$ cat src/rtl/seq_pkg.sv
// Shared definitions for the round-sequence blocks: widths, symbol limits,
// FSM state encoding and small helpers used by the player and its neighbours.
package seq_pkg;

    localparam int SEQ_W   = 64;
    localparam int SYM_W   = 4;
    localparam int MAX_SYM = 16;
    localparam int RND_W   = 5;
    localparam int IDX_W   = 4;

    typedef enum logic [1:0] {
        IDLE = 2'd0,
        SHOW = 2'd1,
        GAP  = 2'd2,
        DONE = 2'd3
    } state_t;

    // Requests for more symbols than the sequence holds play the whole sequence.
    function automatic logic [RND_W-1:0] clamp_round(input logic [RND_W-1:0] r);
        return (r > RND_W'(MAX_SYM)) ? RND_W'(MAX_SYM) : r;
    endfunction

    // Symbol i is the i-th nibble counting from the MSB end.
    function automatic logic [SYM_W-1:0] pick_sym(input logic [SEQ_W-1:0] s,
                                                   input logic [IDX_W-1:0] i);
        logic [SEQ_W-1:0] shifted;
        shifted = s << {i, 2'b00};
        return shifted[SEQ_W-1 -: SYM_W];
    endfunction

endpackage

$ cat src/rtl/seq_hold_timer.sv
// Loadable down-counter shared by the SHOW and GAP phases of seq_player.
// expired is high while the count sits at zero; freeze holds the count.
module seq_hold_timer #(
    parameter int W = 8
) (
    input  logic         clk,
    input  logic         R,
    input  logic         load,
    input  logic [W-1:0] load_val,
    input  logic         freeze,
    output logic         expired
);

    logic [W-1:0] count;

    // NOTE: state registers use non-blocking assignments so every flop samples
    // pre-edge values, independent of process ordering in simulation.
    always_ff @(posedge clk) begin
        if (!R) begin
            count <= '0;
        end else if (load) begin
            count <= load_val;
        end else if (!freeze && count != '0) begin
            count <= count - 1'b1;
        end
    end

    assign expired = (count == '0);

endmodule

$ cat src/rtl/seq_player.sv
// Plays a snapshot of the 64-bit round sequence as 4-bit symbols, MSB first,
// with HOLD/GAP timing. Optional SEQ_PLAYER_PAUSE_EN adds a pause input.
module seq_player
    import seq_pkg::*;
#(
    parameter int HOLD_CYCLES = 50_000_000,
    parameter int GAP_CYCLES  = 12_500_000
) (
    input  logic             clk,
    input  logic             R,
    input  logic             start,
    input  logic [RND_W-1:0] round,
    input  logic [SEQ_W-1:0] seq,
`ifdef SEQ_PLAYER_PAUSE_EN
    input  logic             pause,
`endif
    output logic [SYM_W-1:0] sym,
    output logic             sym_valid,
    output logic             busy,
    output logic             done
);

    localparam int MAX_CYC = (HOLD_CYCLES > GAP_CYCLES) ? HOLD_CYCLES : GAP_CYCLES;
    localparam int TMR_W   = $clog2(MAX_CYC + 1);

    // The timer expires at zero, so loading N-1 yields a phase of exactly N clocks.
    localparam logic [TMR_W-1:0] HOLD_LOAD = TMR_W'(HOLD_CYCLES - 1);
    localparam logic [TMR_W-1:0] GAP_LOAD  = TMR_W'(GAP_CYCLES - 1);

    state_t           state_q, state_d;
    logic [IDX_W-1:0] idx_q, idx_d;
    logic [SEQ_W-1:0] snap_q, snap_d;
    logic [RND_W-1:0] round_q, round_d;

    logic [SYM_W-1:0] sym_d;
    logic             sym_valid_d;
    logic             busy_d;
    logic             done_d;

    logic             tmr_load;
    logic [TMR_W-1:0] tmr_val;
    logic             tmr_expired;
    logic             hold;

`ifdef SEQ_PLAYER_PAUSE_EN
    assign hold = pause && (state_q == SHOW || state_q == GAP);
`else
    assign hold = 1'b0;
`endif

    seq_hold_timer #(
        .W (TMR_W)
    ) u_timer (
        .clk      (clk),
        .R        (R),
        .load     (tmr_load),
        .load_val (tmr_val),
        .freeze   (hold),
        .expired  (tmr_expired)
    );

    // NOTE: every variable gets a default before the case so no path leaves
    // one unassigned, which would otherwise infer a latch.
    always_comb begin
        state_d  = state_q;
        idx_d    = idx_q;
        snap_d   = snap_q;
        round_d  = round_q;
        tmr_load = 1'b0;
        tmr_val  = HOLD_LOAD;

        case (state_q)
            IDLE: begin
                if (start) begin
                    snap_d  = seq;
                    round_d = clamp_round(round);
                    idx_d   = '0;
                    if (round_d == '0) begin
                        state_d = DONE;
                    end else begin
                        state_d  = SHOW;
                        tmr_load = 1'b1;
                        tmr_val  = HOLD_LOAD;
                    end
                end
            end
            SHOW: begin
                if (!hold && tmr_expired) begin
                    if ({1'b0, idx_q} == round_q - RND_W'(1)) begin
                        state_d = DONE;
                    end else begin
                        state_d  = GAP;
                        tmr_load = 1'b1;
                        tmr_val  = GAP_LOAD;
                    end
                end
            end
            GAP: begin
                if (!hold && tmr_expired) begin
                    idx_d    = idx_q + 1'b1;
                    state_d  = SHOW;
                    tmr_load = 1'b1;
                    tmr_val  = HOLD_LOAD;
                end
            end
            DONE: begin
                state_d = IDLE;
            end
            default: begin
                state_d = IDLE;
            end
        endcase

        // Outputs are registered, so derive them from the upcoming state.
        sym_d       = (state_d == SHOW) ? pick_sym(snap_d, idx_d) : '0;
        sym_valid_d = (state_d == SHOW);
        busy_d      = (state_d != IDLE);
        done_d      = (state_d == DONE);
    end

    always_ff @(posedge clk) begin
        if (!R) begin
            state_q   <= IDLE;
            idx_q     <= '0;
            snap_q    <= '0;
            round_q   <= '0;
            sym       <= '0;
            sym_valid <= 1'b0;
            busy      <= 1'b0;
            done      <= 1'b0;
        end else begin
            state_q   <= state_d;
            idx_q     <= idx_d;
            snap_q    <= snap_d;
            round_q   <= round_d;
            sym       <= sym_d;
            sym_valid <= sym_valid_d;
            busy      <= busy_d;
            done      <= done_d;
        end
    end

endmodule

$ cat config.mk
export PLATFORM = ihp-sg13g2
export DESIGN_NAME = seq_player
export DESIGN_NICKNAME = d
export VERILOG_FILES = /design/src/rtl/seq_pkg.sv /design/src/rtl/seq_hold_timer.sv /design/src/rtl/seq_player.sv
export SDC_FILE = /design/constraint.sdc
export NUM_CORES = 1
export LEC_CHECK = 0
export ABC_CLOCK_PERIOD_IN_PS = 2600
export BUFFER_PORTS_ARGS = -buffer_cell sg13g2_buf_1
export CORE_MARGIN = 17
export CORE_UTILIZATION = 56
export CTS_BUF_LIST = sg13g2_buf_16
export DETAILED_ROUTE_END_ITERATION = 16
export PLACE_DENSITY = 0.9
export SYNTH_ARGS = -nofsm -noshare
export SYNTH_HDL_FRONTEND = slang
export SYNTH_HIERARCHICAL = 1
export SYNTH_SLANG_ARGS = --single-unit
export TNS_END_PERCENT = 50
$ cat constraint.sdc
create_clock -name clk -period 2.6 [get_ports clk]
set_clock_uncertainty 0.2 [all_clocks]
set_input_delay 0.13 -clock clk [delete_from_list [all_inputs] [get_ports clk]]
set_output_delay 0.13 -clock clk [all_outputs]
set_load 0.05 [all_outputs]
==> flow_summary.ini, run 1 <==
[logic_synthesis]
synth-main-ff-cell = dfrbpq_1
syn_area_per_cell_sq_um = 17.0
synthXorXnorAreaFrac_pct = 2.00
ys_seq_elements = 108
synthMuxAreaShare_pct = 11.3
synth_cells = 684
synthSimpleGateAreaFrac_pct = 20.7
yosysSeqAreaShare_pct = 45.5
synth.distinct_cells = 41
synth_compound_area_share_pct = 13.1
yosys_warnings = 4
synth_area_sq_um = 11600
synth_comb_area_leader = simple AND/OR/NAND/NOR gates

[placement]
dp_hpwl_mm = 17.3
gp_congestion = 0.526
io_buffers = 78
dpl_cell_area_sq_um = 13000

[run_status]
violations = max-fanout violations
outcome = finished with violations

[clock_tree]
path_clk_slew_ps = 30
clockBufferDepth = 2
cts_sinks = 108
clk_latency_ps = 220
cts_tree = built
htreeDepth = 4
clock-root-buffer = buf_16
cts_made_buffers = 17

[floorplanning]
die-area_sq_um = 31700
ioPinCount = 79
die_w_um = 178
nWellTaps = 0
die_y_um = 178
core_area_sq_um = 20100
initial_core_util_pct = 57.9
placementRows = 37

[min_path]
hp-class = in -> reg

[power_and_ir_drop]
ir_drop_uv = 7120
power_leakage_nw = 445
power_density_nw_per_um2 = 307

[critical_path]
critPathLaunch = u_timer/count[5]
cp-end-kind = register
critPathKind = reg -> reg
regToRegEndpoint = sym[1]
startpoint_type = register
r2r_start = u_timer/count[5]
arrival_ps = 2370
crit_fanout = 8
reg2reg_depth = 12
crit_path_end = sym[1]
r2r_slack_ps = 130
cp.required_ps = 2500

[sta]
drv_fanout = 1
max_freq_mhz = 405
max_slew.worst_pin.slew_ps = 400
finalHoldViolCount = 0
hold_ws_ps = 11.5
slew_headroom_pct = 84.0
fin_crit_sh_pct = 95.0
slew_viol_final = 0
min_period_ps = 2470
setup_violations = 0

[global_route]
grt_pass1_vias = 5981
antenna_found_initial = 0
grt_max_degree = 17
grt_pass1_wl_mm = 41.1
overflow = 0
grt_util_all_layers_pct = 11.5

[cells_and_area]
multi_input_area_sq_um = 5490
syn_to_final_growth_pct = 28.3
n_antenna_cell = 0
final_area_sq_um = 14900
regArea_sq_um = 5290
drive_above_1_share_pct = 4.39
finalCoreUtilization_pct = 74.3
nets = 1072
nFillCells = 775

[detailed_routing]
routedWlPerCell_um = 26.4
drtAntennaViolNets = 0
wl_mm = 26.4
vias_per_cell = 6.19
drt_first_pass_iters = 6
drt_iter0_markers = 526
drc = 0
vias = 6206

[job]
cap_violations = 0
-- cells in the final DEF, fill, tap and decap left out, types with 4 or more instances in the layout --
cell type      count
a21o_1             5
a21oi_1           58
a21oi_2            5
a221oi_1          13
a22oi_1            9
and2_1            75
buf_1            152
buf_16            17
dfrbpq_1         108
dlygate4sd3_1     68
inv_1             23
mux2_1            69
nand2_1           19
nand2b_1           4
nand3_1           15
nand3b_1           7
nand4_1           12
nor2_1            28
nor2b_1           22
nor3_1            23
nor4_1            16
nor4_2             4
o21ai_1           63
or2_1              8
or4_1              4
tiehi            121
tielo             14
xnor2_1           13
-- power by group --
group	switching [mW]	internal, mW
combinational	0.322	0.318
sequential	0.0777	2.43
clock	0.481	0.948
-- cell families (layout without fill, tap and decap cells) --
family | count (synthesis) | count (layout)
DFF | 108 | 108
buffers and inverters | 78 | 264
AOI/OAI and AO/OA | 153 | 153
other | 3 | 135
and+or+nand+nor | 254 | 254
xor gates and xnor gates | 16 | 16
muxes | 72 | 72
-- what timing repair did --
action	4_1_cts	5_1_grt
setup buffers	0	4
endpoints found under the setup margin	0	4
hold buffers	68	0
gates resized for setup	0	2
endpoints found under the hold margin	67	0
-- area by class of cell --
type                       count  area share (%)
multi-input combinational    495            36.8
timing repair buffer         224            15.2
tie                          135            6.57
clock buffer                  17            5.17
inverter                      19           0.693
clock inverter                 4           0.146
sequential                   108            35.5
-- cell usage after synthesis (all sizes together) (9+ instances only) --
library cell | instances | share of area [%]
mux2 | 72 | 11
nor2b | 22 | 1.7
nor4 | 20 | 2.2
o21ai | 63 | 4.9
nor2 | 31 | 2.0
nand2 | 20 | 1.3
a221oi | 13 | 1.6
nand4 | 12 | 1.1
or2 | 11 | 0.90
inv | 19 | 0.89
a22oi | 9 | 0.84
a21oi | 63 | 5.1
xnor2 | 13 | 1.6
and2 | 76 | 5.9
buf | 58 | 6.2
dfrbpq | 108 | 45
nor3 | 24 | 1.9
nand3 | 15 | 1.2
-- routing by layer --
| layer | GRT usage (%) | vias to the layer above | routed length, um |
|---|---|---|---|
| Metal5 | 0 | - | 48 |
| Metal3 | 15.0 | 434 | 9610 |
| Metal4 | 1.27 | 14 | 2730 |
| Metal2 | 31.6 | 2770 | 14000 |
| Metal1 | - | 2988 | - |
-- critical path, cell delays in order, from the launching register on --
cell and delay [ps]:
dfrbpq_1 210, nor3_1 240, and4_1 230, and2_2 180, nand4_1 160, buf_1 160, o21ai_1 180, nand2_2 160
buf_8 120, mux2_1 140, a221oi_1 170, nand3_1 110, and3_1 100
-- worst min-delay path by stage --
stage / slack, ps / startpoint / depth (start not counted) / endpoint
floorplan: 60 / round[4] / 3 / round_q[0]
global placement: 100 / u_timer/count[14] / 2 / u_timer/count[14]
detailed placement: 110 / u_timer/count[14] / 2 / u_timer/count[14]
CTS: 4 / seq[8] / 3 / snap_q[8]
global route: 4 / seq[8] / 3 / snap_q[8]
finish: 10 / seq[8] / 3 / snap_q[8]
-- sequential cells by signal, summed over array words and instances (netlist names) --
register,count
snap_q,64
u_timer/count,26
round_q,5
idx_q,4
sym,4
state_q,2
busy,1
done,1
sym_valid,1
-- through the flow --
stage                     setup TNS, ps  setup WS (ps)  std cells  total power [mW]
final                                 0            130       1002              4.58
after global routing              -33.7          -22.4       1002              4.72
after floorplan                       0            283        816              2.94
after global placement                0            299        909              3.04
after CTS                             0           93.0        998              4.55
after detailed placement              0            161        909              3.06
No activity file was read; power rests on OpenSTA's default activity.
==> run 2: changes to the inputs <==
Settings changed: SYNTH_HIERARCHICAL 1 to unset.
==> flow_summary.ini, run 2 <==
[run_status]
outcome = finished with violations
violations = max-fanout violations

[clock_tree]
htreeDepth = 4
cts_tree = built
clk_latency_ps = 220
cts_made_buffers = 17
clock-root-buffer = buf_16
path_clk_slew_ps = 30
post-cts-setup-buffer-count = 0
post_cts_resized = 0
clockBufferDepth = 2
cts_hold_buf = 74
cts_sinks = 108

[floorplanning]
die_w_um = 178
initial_core_util_pct = 57.9
core_area_sq_um = 20100
die-area_sq_um = 31700
ioPinCount = 79
die_y_um = 178
placementRows = 37
nWellTaps = 0

[detailed_routing]
vias = 6641
routedWlPerCell_um = 24.8
drtAntennaViolNets = 0
drc = 0
drt_first_pass_iters = 4
vias_per_cell = 6.19
drt_iter0_markers = 572
wl_mm = 26.6

[sta]
min_period_ps = 2350
fin_crit_sh_pct = 90.5
drv_fanout = 1
slew_viol_final = 0
slew_headroom_pct = 86.1
fin_setup_tns_ps = 0
max_freq_mhz = 425
hold_ws_ps = 97.9
finalHoldViolCount = 0
max_slew.worst_pin.slew_ps = 349
setup_violations = 0
setup_slack_ps = 248
rsz0062_at_grt = false

[power_and_ir_drop]
pwr-share-comb_pct = 13.4
p_seq_share_pct = 55.1
ir_drop_uv = 4660
swShare_pct = 19.8
power_density_nw_per_um2 = 303
p_int_mw = 3.62
clockPowerShare_pct = 31.5
p_sw_mw = 0.897
power_leakage_nw = 425

[placement]
io_buffers = 78
post-place-ws_ps = 281
dp_hpwl_mm = 18.8
gp_congestion = 0.493

[cells_and_area]
nFillCells = 850
regArea_sq_um = 5290
final_common_cell = nand2_1
regMostFlops = snap_q
nets = 1143
layout_common_cells = nand2_1 (159), buf_1 (151), a21oi_1 (111)
finalCoreUtilization_pct = 74.3
drive_above_1_share_pct = 2.89
n_antenna_cell = 0
multi_input_area_sq_um = 5560
reg_top3 = snap_q x64, u_timer.count x26, round_q x5
largest_register_ffs = 64
syn_to_final_growth_pct = 28.5

[critical_path]
arrival_ps = 2250
crit_fanout = 8
cp.required_ps = 2490
cp-end-kind = register
startpoint_type = register
reg2reg_depth = 10
critPathLaunch = u_timer.count[11]
r2r_start = u_timer.count[11]
critPathKind = reg -> reg

[min_path]
hold_depth = 2
hp-class = reg -> reg
min-delay-start = snap_q[59]

[global_route]
grt_util_all_layers_pct = 11.6
grt_pass1_wl_mm = 42.4
grt_pass1_vias = 6395
grt_max_degree = 17
antenna_found_initial = 0
overflow = 0

[job]
cap_violations = 0

[logic_synthesis]
yosysTopAreaCellShare_pct = 45.6
synth.distinct_cells = 33
yosysSeqAreaShare_pct = 45.6
yosys-top-cells-area = dfrbpq_1 (46%), nand2_1 (9.9%), a21oi_1 (8.7%)
synth_area_sq_um = 11600
synth-main-ff-cell = dfrbpq_1
syn_area_per_cell_sq_um = 14.9
ys_seq_elements = 108
yosys_warnings = 1
yosys.area.top_type = dfrbpq_1
synth.most_common_cell = nand2_1
synth_top_cells_by_count = nand2_1 (159), a21oi_1 (111), dfrbpq_1 (108), nor3_1 (53), nor2_1 (44)
synth_cells = 781
-- run 2: cell count changes in the layout (fill, tap and decap cells not counted), moves of 14 or more --
cell and change:
nor3_1 +30, nand2_1 +140, and2_1 -65, o21ai_1 -26, tielo -14, nor2_1 +16
nor2b_1 -14, mux2_1 -52, a21oi_1 +53
-- run 2: worst max-delay path, cell delays in order (launching register included) --
cell	delay [ps]
dfrbpq_1	200
nor4_2	240
nand4_1	170
buf_1	190
nor3_2	260
xnor2_1	210
buf_1	180
a22oi_1	130
mux2_1	150
a221oi_1	200
nor4_2	90
-- run 2: layer usage --
| metal | track usage, % | routed length [um] | up-vias |
|---|---|---|---|
| Metal1 | - | - | 3251 |
| Metal4 | 0.370 | 2250 | 4 |
| Metal2 | 31.3 | 13800 | 3035 |
| Metal3 | 16.4 | 10500 | 351 |
| Metal5 | 0.0563 | 43 | - |
-- run 2: path summary, 6_finish.rpt --
kind,to,slack (ps)
setup / recovery,sym[0],250
hold / removal,snap_q[59],100
setup reg to reg,sym[0],250
hold reg to reg,snap_q[59],100
-- run 2: final cells by class --
type,instances,area share (%)
inverters,29,1.06
tie cells,108,5.25
clock inverters,4,0.146
clock buffers,17,5.17
repair buffers,228,15.6
flip-flops and latches,108,35.5
multi-input cells,579,37.3
-- run 2: metrics by stage --
stage          total power, mW  std cells  area, sq um
6_report                  4.52       1073        14900
5_1_grt                   4.67       1073        14900
4_1_cts                   4.51       1073        14900
3_5_place_dp              3.02        978        12900
3_3_place_gp              3.00        978        12900
2_1_floorplan             2.87        888        12400
-- run 2: power by group through the flow --
stage          clock network (mW)  logic (mW)  registers [mW]
4_1_cts                      1.43       0.583            2.49
3_5_place_dp                    0       0.509            2.51
3_3_place_gp                    0       0.493            2.50
2_1_floorplan                   0       0.374            2.50
5_1_grt                      1.50       0.667            2.50
6_report                     1.42       0.604            2.49
-- run 2: logic make-up after synthesis --
| group | count (synthesis) | share of synthesized area [%] |
|---|---|---|
| muxes | 17 | 2.66 |
| AOI/OAI and AO/OA | 175 | 14.5 |
| other | 1 | 0.0625 |
| buffers and inverters | 93 | 6.45 |
| and+or+nand+nor | 367 | 28.3 |
| xor gates and xnor gates | 20 | 2.50 |
| DFF | 108 | 45.6 |
